`config.mk`:
```
export PLATFORM = asap7
export DESIGN_NAME = scan_sig_analyzer
export DESIGN_NICKNAME = d
export VERILOG_FILES = /design/src/rtl/scan_sig_analyzer.sv
export SDC_FILE = /design/constraint.sdc
export NUM_CORES = 1
export LEC_CHECK = 0
export BUFFER_PORTS_ARGS = -buffer_cell BUFx3_ASAP7_75t_R
export CORE_ASPECT_RATIO = 1.25
export CORE_UTILIZATION = 45
export CORNER = TC
export CTS_BUF_LIST = BUFx8_ASAP7_75t_R
export CTS_CLUSTER_DIAMETER = 50
export CTS_CLUSTER_SIZE = 28
export DETAILED_ROUTE_END_ITERATION = 16
export PLACE_DENSITY_LB_ADDON = 0.08
export SETUP_SLACK_MARGIN = 10.0
export SLEW_MARGIN = 25
export SYNTH_ARGS = -nofsm -noshare
export SYNTH_HDL_FRONTEND = slang
export SYNTH_SLANG_ARGS = --single-unit
export TNS_END_PERCENT = 50
```
`constraint.sdc`:
```
# times in ps, capacitances in fF
create_clock -name CLK -period 360 [get_ports CLK]
set_input_delay 90 -clock CLK [delete_from_list [all_inputs] [get_ports CLK]]
set_output_delay 90 -clock CLK [all_outputs]
set_load 3 [all_outputs]
```
`src/rtl/scan_sig_analyzer.sv`:
```
// Scan signature analyzer: compacts CUT scan-out into a SISR, counts capture
// events, checks the shift-run length of each unload and reports pass/fail.
module scan_sig_analyzer #(
    parameter int                 SIG_W     = 16,
    parameter logic [SIG_W-1:0]   POLY      = 16'h1021,
    parameter int                 CHAIN_LEN = 4,
    parameter int                 NUM_PAT   = 32,
    parameter logic [SIG_W-1:0]   GOLDEN    = 16'h0000
) (
    input  logic                          CLK,
    input  logic                          RST_N,
    input  logic                          START,
    input  logic                          SE,
    input  logic                          SO,
    output logic [SIG_W-1:0]              SIGNATURE,
    output logic [$clog2(NUM_PAT+1)-1:0]  PAT_CNT,
    output logic                          BUSY,
    output logic                          DONE,
    output logic                          PASS,
    output logic                          ERR
);
    // state | meaning
    // IDLE  | waiting for START, results held
    // RUN   | compacting scan-out, counting captures
    // DONE  | NUM_PAT captures seen, results and PASS held

    localparam int PW  = $clog2(NUM_PAT + 1);
    // one spare code above CHAIN_LEN so a saturated over-long run never aliases
    localparam int SHW = $clog2(CHAIN_LEN + 2);

    localparam logic [SHW-1:0] SH_MAX   = '1;
    localparam logic [SHW-1:0] SH_TGT   = SHW'(CHAIN_LEN);
    localparam logic [PW-1:0]  PAT_LAST = PW'(NUM_PAT);

    typedef enum logic [1:0] {
        IDLE = 2'd0,
        RUN  = 2'd1,
        FIN  = 2'd2
    } state_t;

    state_t           state, state_nxt;
    logic [SIG_W-1:0] sig_nxt;
    logic [PW-1:0]    pat_nxt;
    logic [SHW-1:0]   sh_cnt, sh_nxt;
    logic             err_nxt;
    logic             prev_se, prev_nxt;
    logic             busy_nxt, done_nxt, pass_nxt;
    logic             fb;

    always_ff @(posedge CLK) begin
        if (!RST_N) begin
            state     <= IDLE;
            SIGNATURE <= '0;
            PAT_CNT   <= '0;
            sh_cnt    <= '0;
            ERR       <= 1'b0;
            prev_se   <= 1'b0;
            BUSY      <= 1'b0;
            DONE      <= 1'b0;
            PASS      <= 1'b0;
        end else begin
            state     <= state_nxt;
            SIGNATURE <= sig_nxt;
            PAT_CNT   <= pat_nxt;
            sh_cnt    <= sh_nxt;
            ERR       <= err_nxt;
            prev_se   <= prev_nxt;
            BUSY      <= busy_nxt;
            DONE      <= done_nxt;
            PASS      <= pass_nxt;
        end
    end

    always_comb begin
        state_nxt = state;
        sig_nxt   = SIGNATURE;
        pat_nxt   = PAT_CNT;
        sh_nxt    = sh_cnt;
        err_nxt   = ERR;
        prev_nxt  = prev_se;
        fb        = SIGNATURE[SIG_W-1] ^ SO;

        if (START) begin
            // restart from any state; wins over any SE activity this cycle
            state_nxt = RUN;
            sig_nxt   = '0;
            pat_nxt   = '0;
            sh_nxt    = '0;
            err_nxt   = 1'b0;
            prev_nxt  = 1'b0;
        end else if (state == RUN) begin
            prev_nxt = SE;
            if (SE) begin
                sig_nxt = {SIGNATURE[SIG_W-2:0], 1'b0} ^ (fb ? POLY : '0);
                if (sh_cnt != SH_MAX)
                    sh_nxt = sh_cnt + SHW'(1);
            end else if (prev_se) begin
                pat_nxt = PAT_CNT + PW'(1);
                sh_nxt  = '0;
                if (sh_cnt != SH_TGT)
                    err_nxt = 1'b1;
                if (pat_nxt == PAT_LAST)
                    state_nxt = FIN;
            end
        end

        busy_nxt = (state_nxt == RUN);
        done_nxt = (state_nxt == FIN);
        pass_nxt = done_nxt && (sig_nxt == GOLDEN) && !err_nxt;
    end

endmodule

```
# Word level (Yosys, flattened, before mapping)

Index checks and enable logic that the tools add are counted.

ROM bits: 0
Output and inout bits: 26
Latch bits: 0
Memory bits (writable): 0
Register bits: 32
Memories kept: 0

$add $sub $neg: 2
Equality and inequality tests: 7
Mux-type cells: 17
Div/mod/pow operators: 0
Magnitude comparators: 0
Bitwise gates (word level): 4
Multiply operators: 0
Reductions and logical operators: 8
Shifts and indexed selects: 0

Operators with widths:

| operator            | number |
|---|---|
| $mux 16             | 3 |
| $logic_not 16->1    | 1 |
| $xor 16x13->16      | 1 |
| $mux 13             | 1 |
| $mux 2              | 5 |
| $mux 3              | 3 |
| $add 6x1->6 const B | 1 |
| $eq 6x6->1 const B  | 1 |
| $ne 3x3->1 const B  | 2 |
| $reduce_and 3->1    | 2 |
| $mux 1              | 5 |
| $eq 2x1->1 const B  | 2 |
| $add 3x1->3 const B | 1 |
| $eq 2x2->1 const B  | 1 |
| $logic_and 1x1->1   | 2 |
| $ne 2x1->1 const B  | 1 |
| $not 1->1           | 2 |
| $reduce_bool 2->1   | 1 |
| $reduce_or 2->1     | 1 |
| $logic_not 1->1     | 1 |
| $xor 1x1->1         | 1 |

# Longest topological paths before layout

Gate-level depths: netlist of run 1.

Depth in word-level cells: 10
Mapped depth: 7
Mapped depth without buffers: 5

# Worst setup path before layout of run 1

OpenSTA, ideal clock, no wires.

Path type: input port to flip-flop
Start: input port SE
End: register SIGNATURE[11]
Setup time: 20.2 ps
Required time: 339.8 ps
Cell stages on the path: 7
Buffers on the path: 3
Setup slack: 84.2 ps
Arrival: 255.6 ps
Cells stage by stage: INVx1 > OR3x1 > BUFx2 > BUFx3 > BUFx2 > NAND2x1 > OA211x2

Cells in the longest elaborated chain, start to end: 3

Ends and longest elaborated chain:

| item                 | line | RTL |
|---|---|---|
| start, declared      | 13   | `input logic SE,` |
| $mux 16              | 93   | `if (SE) begin` |
| $mux 16              | 91   | `end else if (state == RUN) begin` |
| $mux 16              | 83   | `if (START) begin` |
| end signal, assigned | 63   | `SIGNATURE <= sig_nxt;` |
| end, declared        | 15   | `output logic [SIG_W-1:0] SIGNATURE,` |

No other way between the ends.
A chain may end at the register's enable or synchronous reset.

# Final worst setup path of run 1

Start: register state[0]
End: register PASS

Cells in the longest elaborated chain, start to end: 8
Elaborated cells between the ends (all ways): 15
Classes of those cells: 2 x eq/ne; 9 x mux; 4 x reduce/logical

Ends and longest elaborated chain:

| item                   | line | RTL |
|---|---|---|
| start, declared        | 41   | `state_t state, state_nxt;` |
| start signal, assigned | 62   | `state <= state_nxt;` |
| $mux 2                 | 102  | `if (pat_nxt == PAT_LAST)` |
| $mux 2                 | 97   | `end else if (prev_se) begin` |
| $mux 2                 | 93   |  |
| $mux 2                 | 91   |  |
| $mux 2                 | 83   |  |
| $eq 2x2->1             | 108  | `done_nxt = (state_nxt == FIN);` |
| $logic_and 1x1->1      | 109  | `pass_nxt = done_nxt && (sig_nxt == GOLDEN) && !err_nxt;` |
| $logic_and 1x1->1 *    | 109  |  |
| end signal, assigned   | 70   | `PASS <= pass_nxt;` |
| end, declared          | 19   | `output logic PASS,` |

Every way passes the cells marked *; elsewhere a longest branch is shown, timed or not.

==> results.toml, run 1 <==
[timing]
post_route_fraction_of_the_period_consumed_by_the_critical_path = 0.790
finalHoldViolations = 0
worst-slew-pin-transition_ps = 81.2
final.min_clock_period_ps = 284
slew-limit-headroom = 0.746
rsz0062_at_grt = "no"
max_freq_ghz = 3.52
tns_ps = 0
skew_ps = 2.20
finalSetupViolations = 0
final_max_slew_viol_count = 0

[yosys]
seq_area_frac_synth = 0.393
synth.avg_cell_area_um2 = 0.126
async_set_or_reset_register_ratio_after_synthesis = 0
synth-seq-cells = 32
mappedNetlistArea_um2 = 23.8
post-synth-top-count-cell = "INVx1"
yosys.cell_types.count = 29
synthCells = 189
synth_top_area_frac = 0.393
ys.warnings.count = 1
synthFlopType = "DFFHQNx1"
synth_nets = 194
ys_top_cells_by_area = "DFFHQNx1, OA211x2, INVx1, NAND2x1, AO21x1"
synth_commonest_cells = "INVx1, DFFHQNx1, NAND2x1, OA211x2, AO21x1"
synth_top_area_cell = "DFFHQNx1"

[pwr]
ir_drop_mv = 1.56
internal_power_uw = 187
p_comb_frac = 0.116
seqPwrFrac = 0.464
p_per_area_nw_per_um2 = 8290
switching_power_uw = 52.3
power.static_leakage_uw = 0.0280
clock_network_fraction_of_design_power = 0.420
power.switching_fraction = 0.218

[drt]
avgRoutedWirePerCell_um = 1.64
detail-route-antenna-nets = 0
drt-vias-per-instance = 6.14
detailroute.via_count = 1708
detail_route.iter0.violations = 100
remaining_drc_errors = 0
wl_um = 455
first_pass_drt_iterations = 3

[clock_network]
cts.repair_timing.setup_buffer_count = 0
cts.htree.levels = 2
cts_made_buffers = 5
clock_slew_at_reported_path_ffs_ps = 13
post_cts_hold_buffer_count = 0
ctsRootBufferMaster = "BUFx8"
cts-resized-gates = 0
clock_tree.buffer_depth = 2
tritoncts_num_sinks = 32
tritoncts = "built"
clk-insertion-delay-late_ps = 46

[setup_path]
path_buf_inv = 1
critical_path.cell_chain = "INVx1, AND3x1, AO21x1, AO31x2, AND5x2"
crit_arrival_ps = 320
crit_path_end_kind = "flop"
largest_fanout_on_the_critical_path = 12
cpLargestDelayFamily = "simple AND/OR/NAND/NOR gates"
critical-path-max-stage-delay_ps = 70
timing_worst_setup_path_type = "reg2reg"
critical_path_required_ps = 395
startpoint_types = "flop"
crit_path_top_delay_cell = "DFFHQNx1"

[outcome]
run_status = "finished, final reports clean"

[grt]
first_global_vias = 1689
grt_max_degree = 20
globalRoute.totalOverflow = 0
globalRouteTotalUtil = 0.0692
grt_first_pass_wirelength_um = 742

[floorplan]
floorplan.die.height_um = 10.1
io_pins = 31
core.rowCount = 29
die_width_um = 8.50
initial_standard_cell_utilization_of_the_core = 0.472
floorplan.core_area_um2 = 50.3
die_area_um2 = 86.0

[cells_and_area]
fillers = 266
final_core_util = 0.574
area_growth_pct = 21.6
final_nets = 225
drive_gt1_frac = 0.386
antenna-diode-count = 0

[worst_hold_path]
hold_path.class = "in2reg"

[place]
buffer_ports.inserted = 30
place.detailed.hpwl_um = 347
gp_congestion = 0.526

[flow_run]
cap_violations = 0
-- flip-flops by register name, indices dropped and copies added (netlist names) --
signal,count
state,2
ERR,1
SIGNATURE,16
PASS,1
PAT_CNT,6
DONE,1
BUSY,1
sh_cnt,3
prev_se,1
-- placed cells by master, fill, tap and decap left out, types with 5 or more instances in the layout --
cell type,n
BUFx3,34
AND2x2,12
DFFHQNx1,32
INVx1,33
BUFx8,7
NAND2x1,15
AO21x1,13
NOR2x1,6
OA211x2,15
OA21x2,5
AND3x1,8
-- path summary, 6_finish.rpt --
path                            depth (start not counted)  slack, ps       start         end
worst min register to register                          3         71  PAT_CNT[5]  PAT_CNT[5]
worst max-delay path                                    5         76    state[0]        PASS
worst min-delay path                                    2         69       RST_N        BUSY
worst max register to register                          5         76    state[0]        PASS
-- power by group through the flow --
stage               Sequential, uW  Clock [uW]  Combinational [uW]
global route                   111         105                29.3
floorplan                      114           0                22.6
finish                         111         101                27.9
detailed placement             114           0                27.9
CTS                            111         102                28.0
global placement               114           0                27.7
-- metrics by stage --
stage	power, uW	instances	hold WS (ps)	cell area, um^2	setup WS, ps
2_1_floorplan	136	189	67.4	23.8	84.2
3_3_place_gp	142	271	69.7	27.7	53.7
3_5_place_dp	142	271	70.5	27.7	49.4
4_1_cts	241	278	68.2	28.9	76.5
5_1_grt	245	278	68.6	28.9	65.6
6_report	240	278	68.8	28.9	75.8
-- routing by layer --
layer / routed length [um] / track usage / up-vias
M5: 13 / 0.0234 / 0
M7: 0 / 0 / -
M3: 224 / 0.142 / 80
M2: 184 / 0.144 / 909
M1: - / - / 700
M6: 0 / 0 / 0
M4: 32 / 0.0271 / 19
-- kinds of logic (layout without fill, tap and decap cells) --
group / count (synthesis) / count (layout) / share of synthesized area
AND/OR/NAND/NOR: 63 / 63 / 0.262
AO/OA/AOI/OAI: 46 / 46 / 0.223
buffers and inverters: 44 / 75 / 0.0951
flip-flops: 32 / 32 / 0.393
XOR/XNOR: 4 / 4 / 0.0270
-- final cells by class --
| class | instances | area, um^2 | area share |
|---|---|---|---|
| Tap cell | 58 | 1.69 | 0.0585 |
| Multi-Input combinational cell | 113 | 12.2 | 0.421 |
| Clock buffer | 7 | 1.22 | 0.0424 |
| Inverter | 34 | 1.50 | 0.0520 |
| Timing Repair Buffer | 34 | 2.97 | 0.103 |
| Sequential cell | 32 | 9.33 | 0.323 |
Power figures use the tool's default switching activity.
==> run 2: changes to the inputs <==
- ABC_AREA: not set -> 1
- clock period: 360 -> 292 ps (I/O delays scaled with it)
==> results.toml, run 2 <==
[outcome]
run_status = "finished, final reports clean"

[place]
buffer_ports.inserted = 30
place.detailed.instances = 297
gp_congestion = 0.532
place.detailed.hpwl_um = 336

[yosys]
synth.avg_cell_area_um2 = 0.125
synth-seq-cells = 32
seq_area_frac_synth = 0.363
post-synth-top-count-cell = "INVx1"
ys.warnings.count = 1
async_set_or_reset_register_ratio_after_synthesis = 0
synthFlopType = "DFFHQNx1"
synth_top_area_cell = "DFFHQNx1"
synthCells = 206
synth_nets = 211
yosys.cell_types.count = 29
synth_top_area_frac = 0.363
ys_top_cells_by_area = "DFFHQNx1, NAND2x1, NOR2x1, AOI21x1, NAND2x2"
synth_commonest_cells = "INVx1, DFFHQNx1, NAND2x1"
mappedNetlistArea_um2 = 25.7

[setup_path]
critical-path-max-stage-delay_ps = 65
cpLargestDelayFamily = "simple AND/OR/NAND/NOR gates"
path_buf_inv = 2
timing_worst_setup_path_type = "reg2reg"
crit_start = "state[1]"
crit_path_top_delay_cell = "DFFHQNx1"
crit_arrival_ps = 297
largest_fanout_on_the_critical_path = 6
r2r_start = "state[1]"
startpoint_types = "flop"
critical_path.cell_chain = "INVx1, NOR2x1, NAND2x2, INVx2, AOI21x1, NOR3x2, NAND2x1, NOR2x2"
crit_path_end_kind = "flop"
critical_path_required_ps = 335

[cells_and_area]
layout_commonest_cell = "INVx1"
drive_gt1_frac = 0.296
area_growth_pct = 20.6
final-seq-area_um2 = 9.33
largest_reg_flops = 16
final_nets = 247
top_register = "SIGNATURE"
biggestRegsByFlops = "SIGNATURE: 16 flops, PAT_CNT: 6 flops, sh_cnt: 3 flops"
multi_input_combinational_cell_area_um2 = 13.8
fillers = 341
mostFrequentLayoutCells = "INVx1, BUFx3, DFFHQNx1, NAND2x1, NOR2x1"
final_cells = 305
antenna-diode-count = 0

[grt]
first_global_vias = 1589
globalRoute.totalOverflow = 0
grt_max_degree = 18
globalRouteTotalUtil = 0.0618
grt_first_pass_wirelength_um = 704

[pwr]
power.static_leakage_uw = 0.0283
p_per_area_nw_per_um2 = 9610
ir_drop_mv = 2.83

[clock_network]
clk-insertion-delay-late_ps = 47
ctsRootBufferMaster = "BUFx8"
clock_tree.buffer_depth = 2
cts.repair_timing.setup_buffer_count = 0
tritoncts_num_sinks = 32
cts.htree.levels = 2
cts-resized-gates = 0
clock_slew_at_reported_path_ffs_ps = 14
post_cts_hold_buffer_count = 0
cts_made_buffers = 5
tritoncts = "built"

[floorplan]
core.rowCount = 31
initial_standard_cell_utilization_of_the_core = 0.459
die_width_um = 8.76
io_pins = 31
die_area_um2 = 91.6
floorplan.die.height_um = 10.5
floorplan.core_area_um2 = 56.0

[drt]
detailroute.via_count = 1609
detail_route.iter0.violations = 1
remaining_drc_errors = 0
wl_um = 417
detail-route-antenna-nets = 0
drt-vias-per-instance = 5.28
first_pass_drt_iterations = 2
avgRoutedWirePerCell_um = 1.37

[timing]
max_freq_ghz = 3.93
finalHoldViolations = 0
tns_ps = 0
finalSetupViolations = 0
final_max_slew_viol_count = 0
final.min_clock_period_ps = 254
worst-slew-pin-transition_ps = 77.3
skew_ps = 2.26
post_route_fraction_of_the_period_consumed_by_the_critical_path = 0.871
hold-worst-slack_ps = 43.7
rsz0062_at_grt = "no"
slew-limit-headroom = 0.759

[worst_hold_path]
hold_path.startpoint = "RST_N"
hold_path.class = "in2reg"

[flow_run]
cap_violations = 0
## run 2: final timing paths
check,to,slack [ps],cells after the start
setup / recovery,PASS,38,8
hold / removal,state[0],44,3
setup reg to reg,PASS,38,8
hold reg to reg,sh_cnt[0],66,1
## run 2: layout make-up
type | count | area share
clock buffer | 6 | 0.0339
inverter | 39 | 0.0602
clock inverter | 2 | 0.00376
multi-input combinational | 130 | 0.445
tap | 62 | 0.0583
sequential | 32 | 0.301
timing repair buffer | 34 | 0.0978
## run 2: where the power goes
group	internal (uW)	switching, uW	leakage, uW
clock	71.2	47.1	0.00153
combinational	15.4	26.9	0.0197
sequential	134	3.60	0.00706
total	221	77.6	0.0283
## run 2: kinds of logic (layout without fill, tap and decap cells)
| group | Yosys count | after routing | share of synthesized area |
|---|---|---|---|
| buffers and inverters | 44 | 81 | 0.100 |
| AO/OA/AOI/OAI | 36 | 36 | 0.159 |
| flip-flops | 32 | 32 | 0.363 |
| XOR/XNOR | 1 | 1 | 0.00624 |
| AND/OR/NAND/NOR | 93 | 93 | 0.371 |
## run 2: routing by layer
metal,global-route usage,up-vias,part of all wire,wire [um]
M7,0,-,0,0
M6,0,0,0,0
M5,0.0283,0,0.046,19
M4,0.0246,26,0.058,24
M3,0.140,52,0.56,235
M2,0.107,836,0.33,138
M1,-,695,-,-
## run 2: metrics by stage
stage,area [um^2],power (uW),util,setup slack [ps]
2_1_floorplan,25.7,177,-,38.6
3_3_place_gp,29.8,184,0.533,18.1
3_5_place_dp,29.8,184,0.533,17.5
4_1_cts,31.0,301,0.553,34.1
5_1_grt,31.0,307,0.553,27.4
6_report,31.0,298,0.553,37.7
## run 2: worst reg2reg max path, delay by kind of cell (launching register included)
family	cells	stage delay, ps
AO/OA/AOI/OAI	1	30
buffers and inverters	2	46
flip-flops	1	65
AND/OR/NAND/NOR	5	110
==> run 3: changes to the inputs <==
- CORE_MARGIN: not set -> 0.5
- HOLD_SLACK_MARGIN: not set -> 6.0
==> results.toml, run 3 (same netlist as run 2, synthesis figures left out) <==
[outcome]
run_status = "finished, final reports clean"

[cells_and_area]
area_growth_pct = 20.6
multi_input_combinational_cell_area_um2 = 13.8
antenna-diode-count = 0
drive_gt1_frac = 0.291
fillers = 340
final_core_util = 0.553
final-seq-area_um2 = 9.33
biggestRegsByFlops = "SIGNATURE: 16 flops, PAT_CNT: 6 flops, sh_cnt: 3 flops"
largest_reg_flops = 16
mostFrequentLayoutCells = "INVx1, BUFx3, DFFHQNx1, NAND2x1, NOR2x1"
final_nets = 248
top_register = "SIGNATURE"
layout_commonest_cell = "INVx1"

[clock_network]
cts.repair_timing.setup_buffer_count = 0
cts-resized-gates = 0
clock_slew_at_reported_path_ffs_ps = 13
cts_made_buffers = 5
ctsRootBufferMaster = "BUFx8"
post_cts_hold_buffer_count = 0
cts.htree.levels = 2
tritoncts = "built"
clk-insertion-delay-late_ps = 47
clock_tree.buffer_depth = 2
tritoncts_num_sinks = 32

[pwr]
power.static_leakage_uw = 0.0283
clock_network_fraction_of_design_power = 0.391
p_comb_frac = 0.143
switching_power_uw = 75.5
totalPowerFinal_uw = 296
internal_power_uw = 220
ir_drop_mv = 1.97
p_per_area_nw_per_um2 = 9540
seqPwrFrac = 0.465
power.switching_fraction = 0.255

[place]
gp_congestion = 0.489
dp_slack_ps = 20.7
place.detailed.hpwl_um = 303
buffer_ports.inserted = 30

[floorplan]
die_area_um2 = 73.3
io_pins = 31
die_width_um = 7.76
initial_standard_cell_utilization_of_the_core = 0.459
floorplan.core_area_um2 = 56.0
core.rowCount = 31
floorplan.die.height_um = 9.45

[drt]
detail_route.iter0.violations = 15
drt-vias-per-instance = 5.25
detail-route-antenna-nets = 0
detailroute.via_count = 1606
wl_um = 387
first_pass_drt_iterations = 2
avgRoutedWirePerCell_um = 1.26
remaining_drc_errors = 0

[timing]
hold-worst-slack_ps = 44.7
final_max_slew_viol_count = 0
finalSetupViolations = 0
setup_ws_ps = 36.4
finalHoldViolations = 0
slew-limit-headroom = 0.752
skew_ps = 1.79
final.min_clock_period_ps = 256
tns_ps = 0
post_route_fraction_of_the_period_consumed_by_the_critical_path = 0.875
rsz0062_at_grt = "no"
max_freq_ghz = 3.91
worst-slew-pin-transition_ps = 79.5

[grt]
first_global_vias = 1602
grt_first_pass_wirelength_um = 669
grt_max_degree = 20
globalRouteTotalUtil = 0.0747
globalRoute.totalOverflow = 0

[worst_hold_path]
hold_path.class = "in2reg"

[setup_path]
startpoint_types = "flop"
crit_arrival_ps = 297
timing_worst_setup_path_type = "reg2reg"
critical_path_required_ps = 334
largest_fanout_on_the_critical_path = 6
crit_path_end_kind = "flop"

[flow_run]
cap_violations = 0
==> run 3: critical path: stages (launching register included) <==
cell      delay [ps]
DFFHQNx1          65
INVx1             25
NOR2x1            24
NAND2x2           28
INVx2             19
AOI21x1           30
NOR3x2            20
NAND2x1           24
NOR2x2            13
==> run 3: power groups by stage <==
stage / clock network, uW / registers, uW / logic [uW]
2_1_floorplan: 0 / 141 / 36.3
3_3_place_gp: 0 / 142 / 42.8
3_5_place_dp: 0 / 142 / 42.8
4_1_cts: 118 / 138 / 43.0
5_1_grt: 121 / 138 / 44.8
6_report: 116 / 138 / 42.4
==> run 3: through the flow <==
| stage | instances | area (um^2) |
|---|---|---|
| after floorplan | 206 | 25.7 |
| after global placement | 298 | 29.9 |
| after global routing | 306 | 31.0 |
| final | 306 | 31.0 |
| after detailed placement | 298 | 29.9 |
| after CTS | 306 | 31.0 |
==> run 3: per-layer routing <==
| layer | wire length (um) | global-route usage | share of wire |
|---|---|---|---|
| M7 | 0 | 0 | 0 |
| M6 | 0 | 0 | 0 |
| M4 | 19 | 0.0268 | 0.049 |
| M5 | 14 | 0.0321 | 0.036 |
| M2 | 135 | 0.130 | 0.35 |
| M3 | 217 | 0.171 | 0.56 |
==> run 3: area by class of cell <==
type	count	area share
multi-input cells	130	0.445
inverters	39	0.0602
clock inverters	2	0.00282
clock buffers	6	0.0339
repair buffers	35	0.0987
well taps	62	0.0583
flip-flops and latches	32	0.301
==> run 3: worst paths after layout <==
kind / from / to / slack (ps) / cells past startpoint
worst min register to register: sh_cnt[0] / sh_cnt[0] / 64 / 1
worst max-delay path: state[1] / PASS / 36 / 8
worst max register to register: state[1] / PASS / 36 / 8
worst min-delay path: RST_N / state[0] / 45 / 3
